[src/rtl/mc_controller.sv]
// Multicycle RV32I control FSM with a custom-0 opcode that hands off to a GCD/LCM coprocessor.
// Control outputs decode from the current state; cop_mode/cop_err are registered.
module mc_controller #(
    parameter logic [6:0]  COP_OPCODE  = 7'b0001011,
    parameter int unsigned TIMEOUT_W   = 8,
    parameter int unsigned COP_TIMEOUT = 200
) (
    input  logic       clk,
    input  logic       reset_n,
    input  logic [6:0] op,
    input  logic [2:0] funct3,
    input  logic       funct7b5,
    input  logic       Zero,
    input  logic       cop_done,
    output logic       PCWrite,
    output logic       AdrSrc,
    output logic       MemWrite,
    output logic       IRWrite,
    output logic [1:0] ResultSrc,
    output logic [1:0] ALUSrcA,
    output logic [1:0] ALUSrcB,
    output logic [1:0] ImmSrc,
    output logic [2:0] ALUControl,
    output logic       RegWrite,
    output logic       cop_start,
    output logic       cop_mode,
    output logic       cop_err
);

    typedef enum logic [3:0] {
        StFetch, StDecode, StMemAdr, StMemRead, StMemWb, StMemWrite, StExecR,
        StExecI, StAluWb, StBranch, StJal, StCopStart, StCopWait, StCopWb
    } state_t;

    localparam logic [TIMEOUT_W-1:0] LastCount = TIMEOUT_W'(COP_TIMEOUT - 1);

    state_t               state_q;
    logic [TIMEOUT_W-1:0] count_q;
    logic [2:0]           alu_funct;

    always_ff @(posedge clk or negedge reset_n) begin
        if (!reset_n) begin
            state_q  <= StFetch;
            count_q  <= '0;
            cop_mode <= 1'b0;
            cop_err  <= 1'b0;
        end else begin
            unique case (state_q)
                StFetch:  state_q <= StDecode;
                StDecode: begin
                    case (op)
                        7'b0000011, 7'b0100011: state_q <= StMemAdr;
                        7'b0110011:             state_q <= StExecR;
                        7'b0010011:             state_q <= StExecI;
                        7'b1100011:             state_q <= StBranch;
                        7'b1101111:             state_q <= StJal;
                        COP_OPCODE:             state_q <= StCopStart;
                        default:                state_q <= StFetch;
                    endcase
                end
                StMemAdr:   state_q <= op[5] ? StMemWrite : StMemRead;
                StMemRead:  state_q <= StMemWb;
                StMemWb:    state_q <= StFetch;
                StMemWrite: state_q <= StFetch;
                StExecR:    state_q <= StAluWb;
                StExecI:    state_q <= StAluWb;
                StAluWb:    state_q <= StFetch;
                StBranch:   state_q <= StFetch;
                StJal:      state_q <= StAluWb;
                StCopStart: begin
                    cop_mode <= funct3[0];
                    count_q  <= '0;
                    state_q  <= StCopWait;
                end
                StCopWait: begin
                    // A done pulse landing on the final wait cycle still counts as success.
                    if (cop_done) begin
                        state_q <= StCopWb;
                    end else if (count_q == LastCount) begin
                        cop_err <= 1'b1;
                        state_q <= StFetch;
                    end else begin
                        count_q <= count_q + 1'b1;
                    end
                end
                StCopWb:  state_q <= StFetch;
                default:  state_q <= StFetch;
            endcase
        end
    end

    always_comb begin
        unique case (funct3)
            3'b000:  alu_funct = (funct7b5 & op[5]) ? 3'b001 : 3'b000;
            3'b010:  alu_funct = 3'b101;
            3'b110:  alu_funct = 3'b011;
            3'b111:  alu_funct = 3'b010;
            default: alu_funct = 3'b000;
        endcase
    end

    always_comb begin
        PCWrite    = 1'b0;
        AdrSrc     = 1'b0;
        MemWrite   = 1'b0;
        IRWrite    = 1'b0;
        ResultSrc  = 2'b00;
        ALUSrcA    = 2'b00;
        ALUSrcB    = 2'b00;
        ALUControl = 3'b000;
        RegWrite   = 1'b0;
        cop_start  = 1'b0;
        case (op)
            7'b0100011: ImmSrc = 2'b01;
            7'b1100011: ImmSrc = 2'b10;
            7'b1101111: ImmSrc = 2'b11;
            default:    ImmSrc = 2'b00;
        endcase
        unique case (state_q)
            StFetch: begin
                IRWrite   = 1'b1;
                PCWrite   = 1'b1;
                ResultSrc = 2'b10;
                ALUSrcB   = 2'b10;
            end
            StDecode: begin
                ALUSrcA = 2'b01;
                ALUSrcB = 2'b01;
            end
            StMemAdr: begin
                ALUSrcA = 2'b10;
                ALUSrcB = 2'b01;
            end
            StMemRead: AdrSrc = 1'b1;
            StMemWb: begin
                ResultSrc = 2'b01;
                RegWrite  = 1'b1;
            end
            StMemWrite: begin
                AdrSrc   = 1'b1;
                MemWrite = 1'b1;
            end
            StExecR: begin
                ALUSrcA    = 2'b10;
                ALUControl = alu_funct;
            end
            StExecI: begin
                ALUSrcA    = 2'b10;
                ALUSrcB    = 2'b01;
                ALUControl = alu_funct;
            end
            StAluWb: RegWrite = 1'b1;
            StBranch: begin
                ALUSrcA    = 2'b10;
                ALUControl = 3'b001;
                PCWrite    = Zero ^ funct3[0];
            end
            StJal: begin
                ALUSrcA = 2'b01;
                ALUSrcB = 2'b10;
                PCWrite = 1'b1;
            end
            StCopStart: cop_start = 1'b1;
            StCopWb: begin
                ResultSrc = 2'b11;
                RegWrite  = 1'b1;
            end
            default: ;
        endcase
        // Reset state is FETCH, but nothing may be enabled while reset is held.
        if (!reset_n) begin
            PCWrite    = 1'b0;
            AdrSrc     = 1'b0;
            MemWrite   = 1'b0;
            IRWrite    = 1'b0;
            ResultSrc  = 2'b00;
            ALUSrcA    = 2'b00;
            ALUSrcB    = 2'b00;
            ImmSrc     = 2'b00;
            ALUControl = 3'b000;
            RegWrite   = 1'b0;
            cop_start  = 1'b0;
        end
    end

endmodule

[config.mk]
export PLATFORM = asap7
export DESIGN_NAME = mc_controller
export DESIGN_NICKNAME = d
export VERILOG_FILES = /design/src/rtl/mc_controller.sv
export SDC_FILE = /design/constraint.sdc
export NUM_CORES = 1
export LEC_CHECK = 0
export BUFFER_PORTS_ARGS = -buffer_cell BUFx4_ASAP7_75t_R
export CAP_MARGIN = 20
export CORE_ASPECT_RATIO = 0.7
export CORE_MARGIN = 1
export CORE_UTILIZATION = 54
export CORNER = WC
export DETAILED_ROUTE_END_ITERATION = 8
export PLACE_DENSITY_LB_ADDON = 0.05
export SETUP_SLACK_MARGIN = 15.0
export SKIP_CTS_REPAIR_TIMING = 1
export SYNTH_ARGS = -nofsm -noshare
export SYNTH_HDL_FRONTEND = slang
export SYNTH_SLANG_ARGS = --single-unit
[constraint.sdc]
# times in ps, capacitances in fF
create_clock -name clk -period 470 [get_ports clk]
set_input_delay 141 -clock clk [delete_from_list [all_inputs] [get_ports clk]]
set_output_delay 141 -clock clk [all_outputs]
set_load 3 [all_outputs]
==> metrics.cfg, run 1 <==
[grt]
grt_pass1_wl_um = 666
grt_pass1_vias = 1564
overflow = 0
grt_max_degree = 15
grt_util_all_layers = 0.0834

[yosys]
ys_warn_count = 1
yosysSeqAreaShare = 0.291
netlist_area_um2 = 18.3
synthFlopType = DFFASRHQNx1
async_reset_ff_frac = 1.00
synth_top_cell_by_area = DFFASRHQNx1
ys_top_cells_by_count = 16 x AND3x1, 16 x INVx1, 14 x DFFASRHQNx1
synth.avg_cell_area_um2 = 0.122
yosysUniqueCellTypes = 32
synth_top_area_share = 0.291
ys_ff_latch = 14
synthTopCellsByArea = DFFASRHQNx1 29%, AND3x1 7.7%, AND4x1 5.0%, OA211x2 4.5%, OAI21x1 4.5%
syn_inst = 150

[worst_hold_path]
hold_path_depth = 1
hp-class = reg -> reg

[clock_tree]
path_clk_slew_ps = 40
cts-htree-levels = 1
cts_sinks = 14
cts_tree = built
cts_buffers = 3
clk_latency_ps = 63
cts_root_buffer = BUFx2
cts_buffer_depth = 2

[job]
cap_violations = 0

[route]
vias = 1754
routedWlPerCell_um = 1.79
ant_nets = 0
routed_wl_um = 461
drtIter0Drc = 9
dr.pass1.iters = 3
dr_wl_m4_um = 51
drt-m2-wl_um = 161
wl_m3_um = 231
drc_errors = 0
via_per_inst = 6.80

[place]
dp_hpwl_um = 342
portBuffers = 33
dp.cells = 247
gp_congestion = 0.512
place_ws_ps = -28.2

[cells_and_area]
antenna_cells = 0
fin_nets = 240
fillCellCount = 113
area_delta_synth_final_pct = 53.0
layout.cells.non_filler = 258
drive_gt1_frac = 0.531

[sta]
drv_slew = 0
finalCriticalPeriod_ps = 530
tightestPinTransition_ps = 106
setup-violations-final = 15
min_period_over_period = 1.13
hold_viol = 0
fin_tns_setup_ps = -534
fin_ws_ps = -59.8
rsz0062_at_grt = true
relSlewSlack = 0.669
finalClockSkew_ps = 4.44
fmax_mhz = 1890

[floorplanning]
die_height_um = 6.87
initial_core_util = 0.576
rows = 17
dieArea_um2 = 61.5
num_io_pins = 34
die_w_um = 8.95
core_um2 = 31.7

[power]
p_per_area_mw_per_mm2 = 3610
switchingPower_mw = 0.0372
p_comb_frac = 0.584
p_int_mw = 0.0632
switching_share = 0.369
p_total_mw = 0.101
pwr-share-clk = 0.194
ir_drop_mv = 1.12
p_seq_frac = 0.222
power_leakage_nw = 429

[worst_setup_path]
r2r_cells = 7
cpPeakStageDelay_ps = 100
path_max_fanout = 5
cp.required_ps = 329
crit_path_start_kind = register
crit_path_top_delay_cell = DFFASRHQNx1
path_cells = INVx2, OA211x2, OA211x2, OR2x6, BUFx4
arrival_ps = 389
endpoint_kind = primary output
timing_worst_setup_path_type = reg -> out
cpMostUsedCell = OA211x2
crit_buf_inv = 2
crit_family = compound AO/OA/AOI/OAI gates
path_depth = 5

[status]
status = complete, but fails checks
violations = negative setup slack

state kept, by name, indices dropped and copies added, names as in the netlist:
signal,flops
cop_mode,1
count_q,8
cop_err,1
state_q,4
area by class of cell:
class | count | area (um2) | share of cell area
clock buffer | 4 | 0.394 | 0.0141
inverter | 17 | 0.846 | 0.0303
multi-input combinational | 105 | 12.2 | 0.436
sequential | 14 | 5.31 | 0.190
tap | 34 | 0.991 | 0.0355
tie | 14 | 0.612 | 0.0219
timing repair buffer | 70 | 7.61 | 0.272
metal layers:
metal / global-route usage / vias to the layer above / part of all wire
M1: - / 668 / -
M2: 0.182 / 924 / 0.35
M3: 0.164 / 139 / 0.50
M4: 0.0361 / 23 / 0.11
M5: 0.0263 / 0 / 0.037
M6: 0 / 0 / 0
M7: 0 / - / 0
stage by stage:
step	instance area (um2)	util	hold slack, ps
after floorplan	19.0	-	95.4
after CTS	24.9	0.786	102
after global placement	24.5	0.773	100
after detailed placement	24.5	0.773	103
after global routing	27.9	0.881	104
final	27.9	0.881	102
power by group through the flow:
stage | registers (mW) | clock network (mW) | logic [mW]
3_5_place_dp | 0.0228 | 0 | 0.0519
2_1_floorplan | 0.0225 | 0 | 0.0370
5_1_grt | 0.0225 | 0.0205 | 0.0610
6_report | 0.0224 | 0.0196 | 0.0589
3_3_place_gp | 0.0227 | 0 | 0.0511
4_1_cts | 0.0223 | 0.0197 | 0.0521
cell families after synthesis:
| family | after synthesis | synth area share |
|---|---|---|
| compound gates | 33 | 0.196 |
| xor+xnor | 6 | 0.0527 |
| buf+inv | 30 | 0.102 |
| flops | 14 | 0.291 |
| other cells | 1 | 0.00239 |
| simple gates | 66 | 0.356 |
worst paths after layout:
kind | slack (ps) | startpoint | endpoint
worst max-delay path | -60 | state_q[1] | PCWrite
worst min-delay path | 102 | count_q[4] | count_q[4]
worst max register to register | 6 | state_q[0] | count_q[7]
worst min register to register | 102 | count_q[4] | count_q[4]
max in group asynchronous | 312 | reset_n | cop_err
min in group asynchronous | 106 | reset_n | state_q[0]
layout by cell type (no fill, tap or decap), drive strengths merged, types with 5 or more instances in the layout:
cell type	count
OA211	7
AND4	9
AO21	9
TIEHI	14
BUF	74
INV	17
OR2	8
OA21	5
DFFASRHQN	14
AND3	17
AND5	5
AND2	5
OAI21	7
NOR2	7
OR3	6
(Power assumes the default switching activity.)
==> run 2, diff against run 1 <==
==> constraint.sdc (replaced) <==
# times in ps, capacitances in fF
create_clock -name clk -period 590 [get_ports clk]
set_input_delay 177 -clock clk [delete_from_list [all_inputs] [get_ports clk]]
set_output_delay 177 -clock clk [all_outputs]
set_load 3 [all_outputs]
==> run 2 against run 1 <==
Net effect: final cell count is 8.9% lower; via count fell by 11%; the run now ends clean; global-route usage down 0.86 points; flip-flop and latch count unchanged; total power is 28% lower; sequential power is 20% lower.
==> metrics.cfg, run 2 (synthesis gave the netlist of run 1 again) <==
[status]
status = finished, final reports clean

[place]
place_ws_ps = 14.2
dp_hpwl_um = 299
place_area_um2 = 22.8
portBuffers = 33
gp_congestion = 0.529

[worst_setup_path]
path_cells = OA211x2, OA211x2, OR2x2, BUFx4
cpPeakStageDelay_ps = 129
crit_buf_inv = 1
cp.required_ps = 413
crit_path_start_kind = register
crit_path_top_delay_cell = DFFASRHQNx1
path_max_fanout = 6
arrival_ps = 397
timing_worst_setup_path_type = reg -> out
cpMostUsedCell = OA211x2
crit_family = flip-flops
endpoint_kind = primary output

[cells_and_area]
antenna_cells = 0
drive_gt1_frac = 0.438
design_area_um2 = 23.6
largest_register_ff_count = 8
fillCellCount = 176
layout_commonest_cell = BUFx4
area_delta_synth_final_pct = 29.4
fin_nets = 217
largest_register = count_q
multi_input_area_um2 = 11.1
largestRegisters = count_q (8), state_q (4)
layout_common_cells = 32 x BUFx4, 16 x AND3x1
regArea_um2 = 5.31
utilization = 0.745

[floorplanning]
die_height_um = 6.87
initial_core_util = 0.576
num_io_pins = 34
core_um2 = 31.7
die_w_um = 8.95
dieArea_um2 = 61.5
rows = 17

[clock_tree]
clk_latency_ps = 63
cts_buffer_depth = 2
cts_root_buffer = BUFx2
cts_sinks = 14
path_clk_slew_ps = 38
cts-htree-levels = 1
cts_buffers = 3
cts_tree = built

[route]
drtIter0Drc = 24
routedWlPerCell_um = 1.61
via_per_inst = 6.61
routed_wl_um = 378
vias = 1554
ant_nets = 0
drc_errors = 0
dr.pass1.iters = 3

[sta]
fin_worst_hold_slack_ps = 104
tightestPinTransition_ps = 102
rsz0062_at_grt = true
relSlewSlack = 0.682
drv_slew = 0
min_period_over_period = 0.972
finalCriticalPeriod_ps = 573
fin_ws_ps = 16.5
finalClockSkew_ps = 5.87
fmax_mhz = 1740
setup-violations-final = 0
hold_viol = 0

[job]
cap_violations = 0

[power]
p_int_mw = 0.0451
p_seq_frac = 0.248
switching_share = 0.376
ir_drop_mv = 0.955
p_per_area_mw_per_mm2 = 3070
pwr-share-clk = 0.215
switchingPower_mw = 0.0273
power_leakage_nw = 323
p_comb_frac = 0.538

[grt]
grt_pass1_vias = 1402
grtUsagem4 = 0.0347
grt_util_m2 = 0.180
use_m3 = 0.134
top_usage_layer = M2
grt_max_degree = 17
grt_pass1_wl_um = 610
grt_util_all_layers = 0.0748
overflow = 0

[worst_hold_path]
hp-class = reg -> reg

[run 2: routing by layer]
| layer | wire (um) | share of wire |
|---|---|---|
| M7 | 0 | 0 |
| M6 | 0 | 0 |
| M5 | 12 | 0.032 |
| M4 | 42 | 0.11 |
| M3 | 172 | 0.46 |
| M2 | 151 | 0.40 |
[run 2: power by group through the flow]
stage	logic, mW	registers, mW	clock network (mW)
after floorplan	0.0280	0.0179	0
after global placement	0.0375	0.0184	0
after detailed placement	0.0379	0.0184	0
after CTS	0.0380	0.0180	0.0158
after global routing	0.0406	0.0181	0.0166
final	0.0391	0.0180	0.0156
[run 2: area by class of cell]
class	instances	share of cell area
clock buffer	4	0.0166
multi-input combinational	105	0.467
tap	34	0.0419
timing repair buffer	47	0.191
inverter	17	0.0333
sequential	14	0.224
tie	14	0.0259
[run 2: worst paths after layout]
check	slack, ps	from	cells after the start	end
max	17	state_q[3]	4	PCWrite
min	104	count_q[5]	1	count_q[5]
max reg2reg	112	state_q[3]	6	count_q[7]
min reg2reg	104	count_q[5]	1	count_q[5]
max in group asynchronous	387	reset_n	2	count_q[7]
min in group asynchronous	152	reset_n	2	cop_mode
[run 2: stage by stage]
stage / std cells / TNS, ps / power [mW]
after global placement: 227 / 0 / 0.0559
final: 235 / 0 / 0.0727
after detailed placement: 227 / 0 / 0.0564
after CTS: 231 / -4.48 / 0.0718
after global routing: 235 / 0 / 0.0754
after floorplan: 163 / 0 / 0.0459
==> run 3, diff against run 2 <==
--- a/config.mk
+++ b/config.mk
@@ -9,10 +9,11 @@
 export CAP_MARGIN = 20
 export CORE_ASPECT_RATIO = 0.7
 export CORE_MARGIN = 1
-export CORE_UTILIZATION = 54
+export CORE_UTILIZATION = 49
 export CORNER = WC
 export DETAILED_ROUTE_END_ITERATION = 8
 export PLACE_DENSITY_LB_ADDON = 0.05
+export REMOVE_ABC_BUFFERS = 1
 export SETUP_SLACK_MARGIN = 15.0
 export SKIP_CTS_REPAIR_TIMING = 1
 export SYNTH_ARGS = -nofsm -noshare
==> constraint.sdc (replaced) <==
# times in ps, capacitances in fF
create_clock -name clk -period 500 [get_ports clk]
set_input_delay 150 -clock clk [delete_from_list [all_inputs] [get_ports clk]]
set_output_delay 150 -clock clk [all_outputs]
set_load 3 [all_outputs]
==> run 3 against run 2 <==
Net effect: the run now ends with negative setup slack unresolved; via count is 9.5% higher; clock power is 17% higher; largest cell class unchanged; die area is 7.6% higher; final cell count up 10%; critical path depth grew 1; sequential power grew 17%.
==> metrics.cfg, run 3 (synthesis gave the netlist of run 1 again) <==
[status]
status = complete, but fails checks
violations = negative setup slack

[cells_and_area]
largestRegisters = count_q (8), state_q (4)
multi_input_area_um2 = 11.4
regArea_um2 = 5.31
largest_register = count_q
antenna_cells = 0
fin_nets = 239
layout_common_cells = 27 x BUFx2, 16 x AND3x1, 15 x BUFx4, 15 x BUFx6f
drive_gt1_frac = 0.507
fillCellCount = 167
utilization = 0.758
largest_register_ff_count = 8
area_delta_synth_final_pct = 45.9
layout_commonest_cell = BUFx2

[floorplanning]
die_w_um = 9.30
dieArea_um2 = 66.1
core_um2 = 35.2
rows = 18
die_height_um = 7.11
initial_core_util = 0.519
num_io_pins = 34

[sta]
min_period_over_period = 1.07
hold_viol = 0
tightestPinTransition_ps = 105
fin_ws_ps = -32.9
setup-violations-final = 12
finalClockSkew_ps = 5.54
fmax_mhz = 1880
relSlewSlack = 0.673
rsz0062_at_grt = true
fin_tns_setup_ps = -181
finalCriticalPeriod_ps = 533
drv_slew = 0

[clock_tree]
path_clk_slew_ps = 40
cts_buffers = 3
cts_tree = built
clk_latency_ps = 63
cts_buffer_depth = 2
cts_root_buffer = BUFx2
cts-htree-levels = 1
cts_sinks = 14

[grt]
overflow = 0
grt_pass1_vias = 1512
grt_pass1_wl_um = 640
grt_max_degree = 15
grt_util_all_layers = 0.0740

[power]
p_per_area_mw_per_mm2 = 3510
ir_drop_mv = 0.950
power_leakage_nw = 401

[worst_setup_path]
timing_worst_setup_path_type = reg -> out
crit_path_start_kind = register
path_max_fanout = 5
endpoint_kind = primary output
cp.required_ps = 350
arrival_ps = 383

[job]
cap_violations = 0

[route]
dr.pass1.iters = 4
drtIter0Drc = 32
drc_errors = 0
ant_nets = 0
vias = 1702
routed_wl_um = 400
routedWlPerCell_um = 1.54
via_per_inst = 6.57

[place]
gp_congestion = 0.532
place_ws_ps = -15.2
portBuffers = 33
dp_hpwl_um = 317

[worst_hold_path]
hp-class = reg -> reg

run 3: cell types whose count changed in the layout (fill, tap and decap cells not counted), sizes merged:
cell,before,now
BUF,51,73
run 3: where the power goes:
part	switching (mW)	leakage, nW	total [mW]	internal, mW
sequential	0.00191	28.1	0.0210	0.0191
combinational	0.0239	367	0.0544	0.0302
clock	0.00820	6.13	0.0182	0.0100
run 3: metal layers:
layer  routed length (um)  global-route usage
M7                      0                   0
M6                      0                   0
M5                     11              0.0253
M4                     41              0.0290
M3                    191               0.138
M2                    155               0.170
run 3: final cells by class:
cell class              instances  share of cell area
well taps                      36              0.0394
flip-flops and latches         14               0.199
repair buffers                 69               0.265
tie cells                      14              0.0230
inverters                      17              0.0306
multi-input cells             105               0.428
clock buffers                   4              0.0148
run 3: worst max-delay path, cell delays in order (launching register included):
cell	delay, ps
DFFASRHQNx1	117
BUFx3	47
AND3x1	33
OA211x2	55
OA21x2	39
BUFx6f	28
run 3: worst paths after layout:
check                      startpoint             to  slack, ps  cells after the start
max reg2reg                state_q[0]     count_q[7]         36                      7
max in group asynchronous     reset_n     count_q[5]        313                      3
min reg2reg                  cop_mode       cop_mode        101                      2
max                        state_q[3]  ALUControl[0]        -33                      5
min                          cop_mode       cop_mode        101                      2
min in group asynchronous     reset_n       cop_mode        111                      2
run 3: stage by stage:
| stage | hold WS (ps) | power, mW | std cells | instance area, um2 |
|---|---|---|---|---|
| detailed placement | 102 | 0.0687 | 244 | 24.0 |
| finish | 101 | 0.0937 | 259 | 26.7 |
| CTS | 102 | 0.0866 | 248 | 24.4 |
| global placement | 101 | 0.0680 | 244 | 24.0 |
| global route | 105 | 0.0971 | 259 | 26.7 |
| floorplan | 95.4 | 0.0506 | 150 | 17.7 |
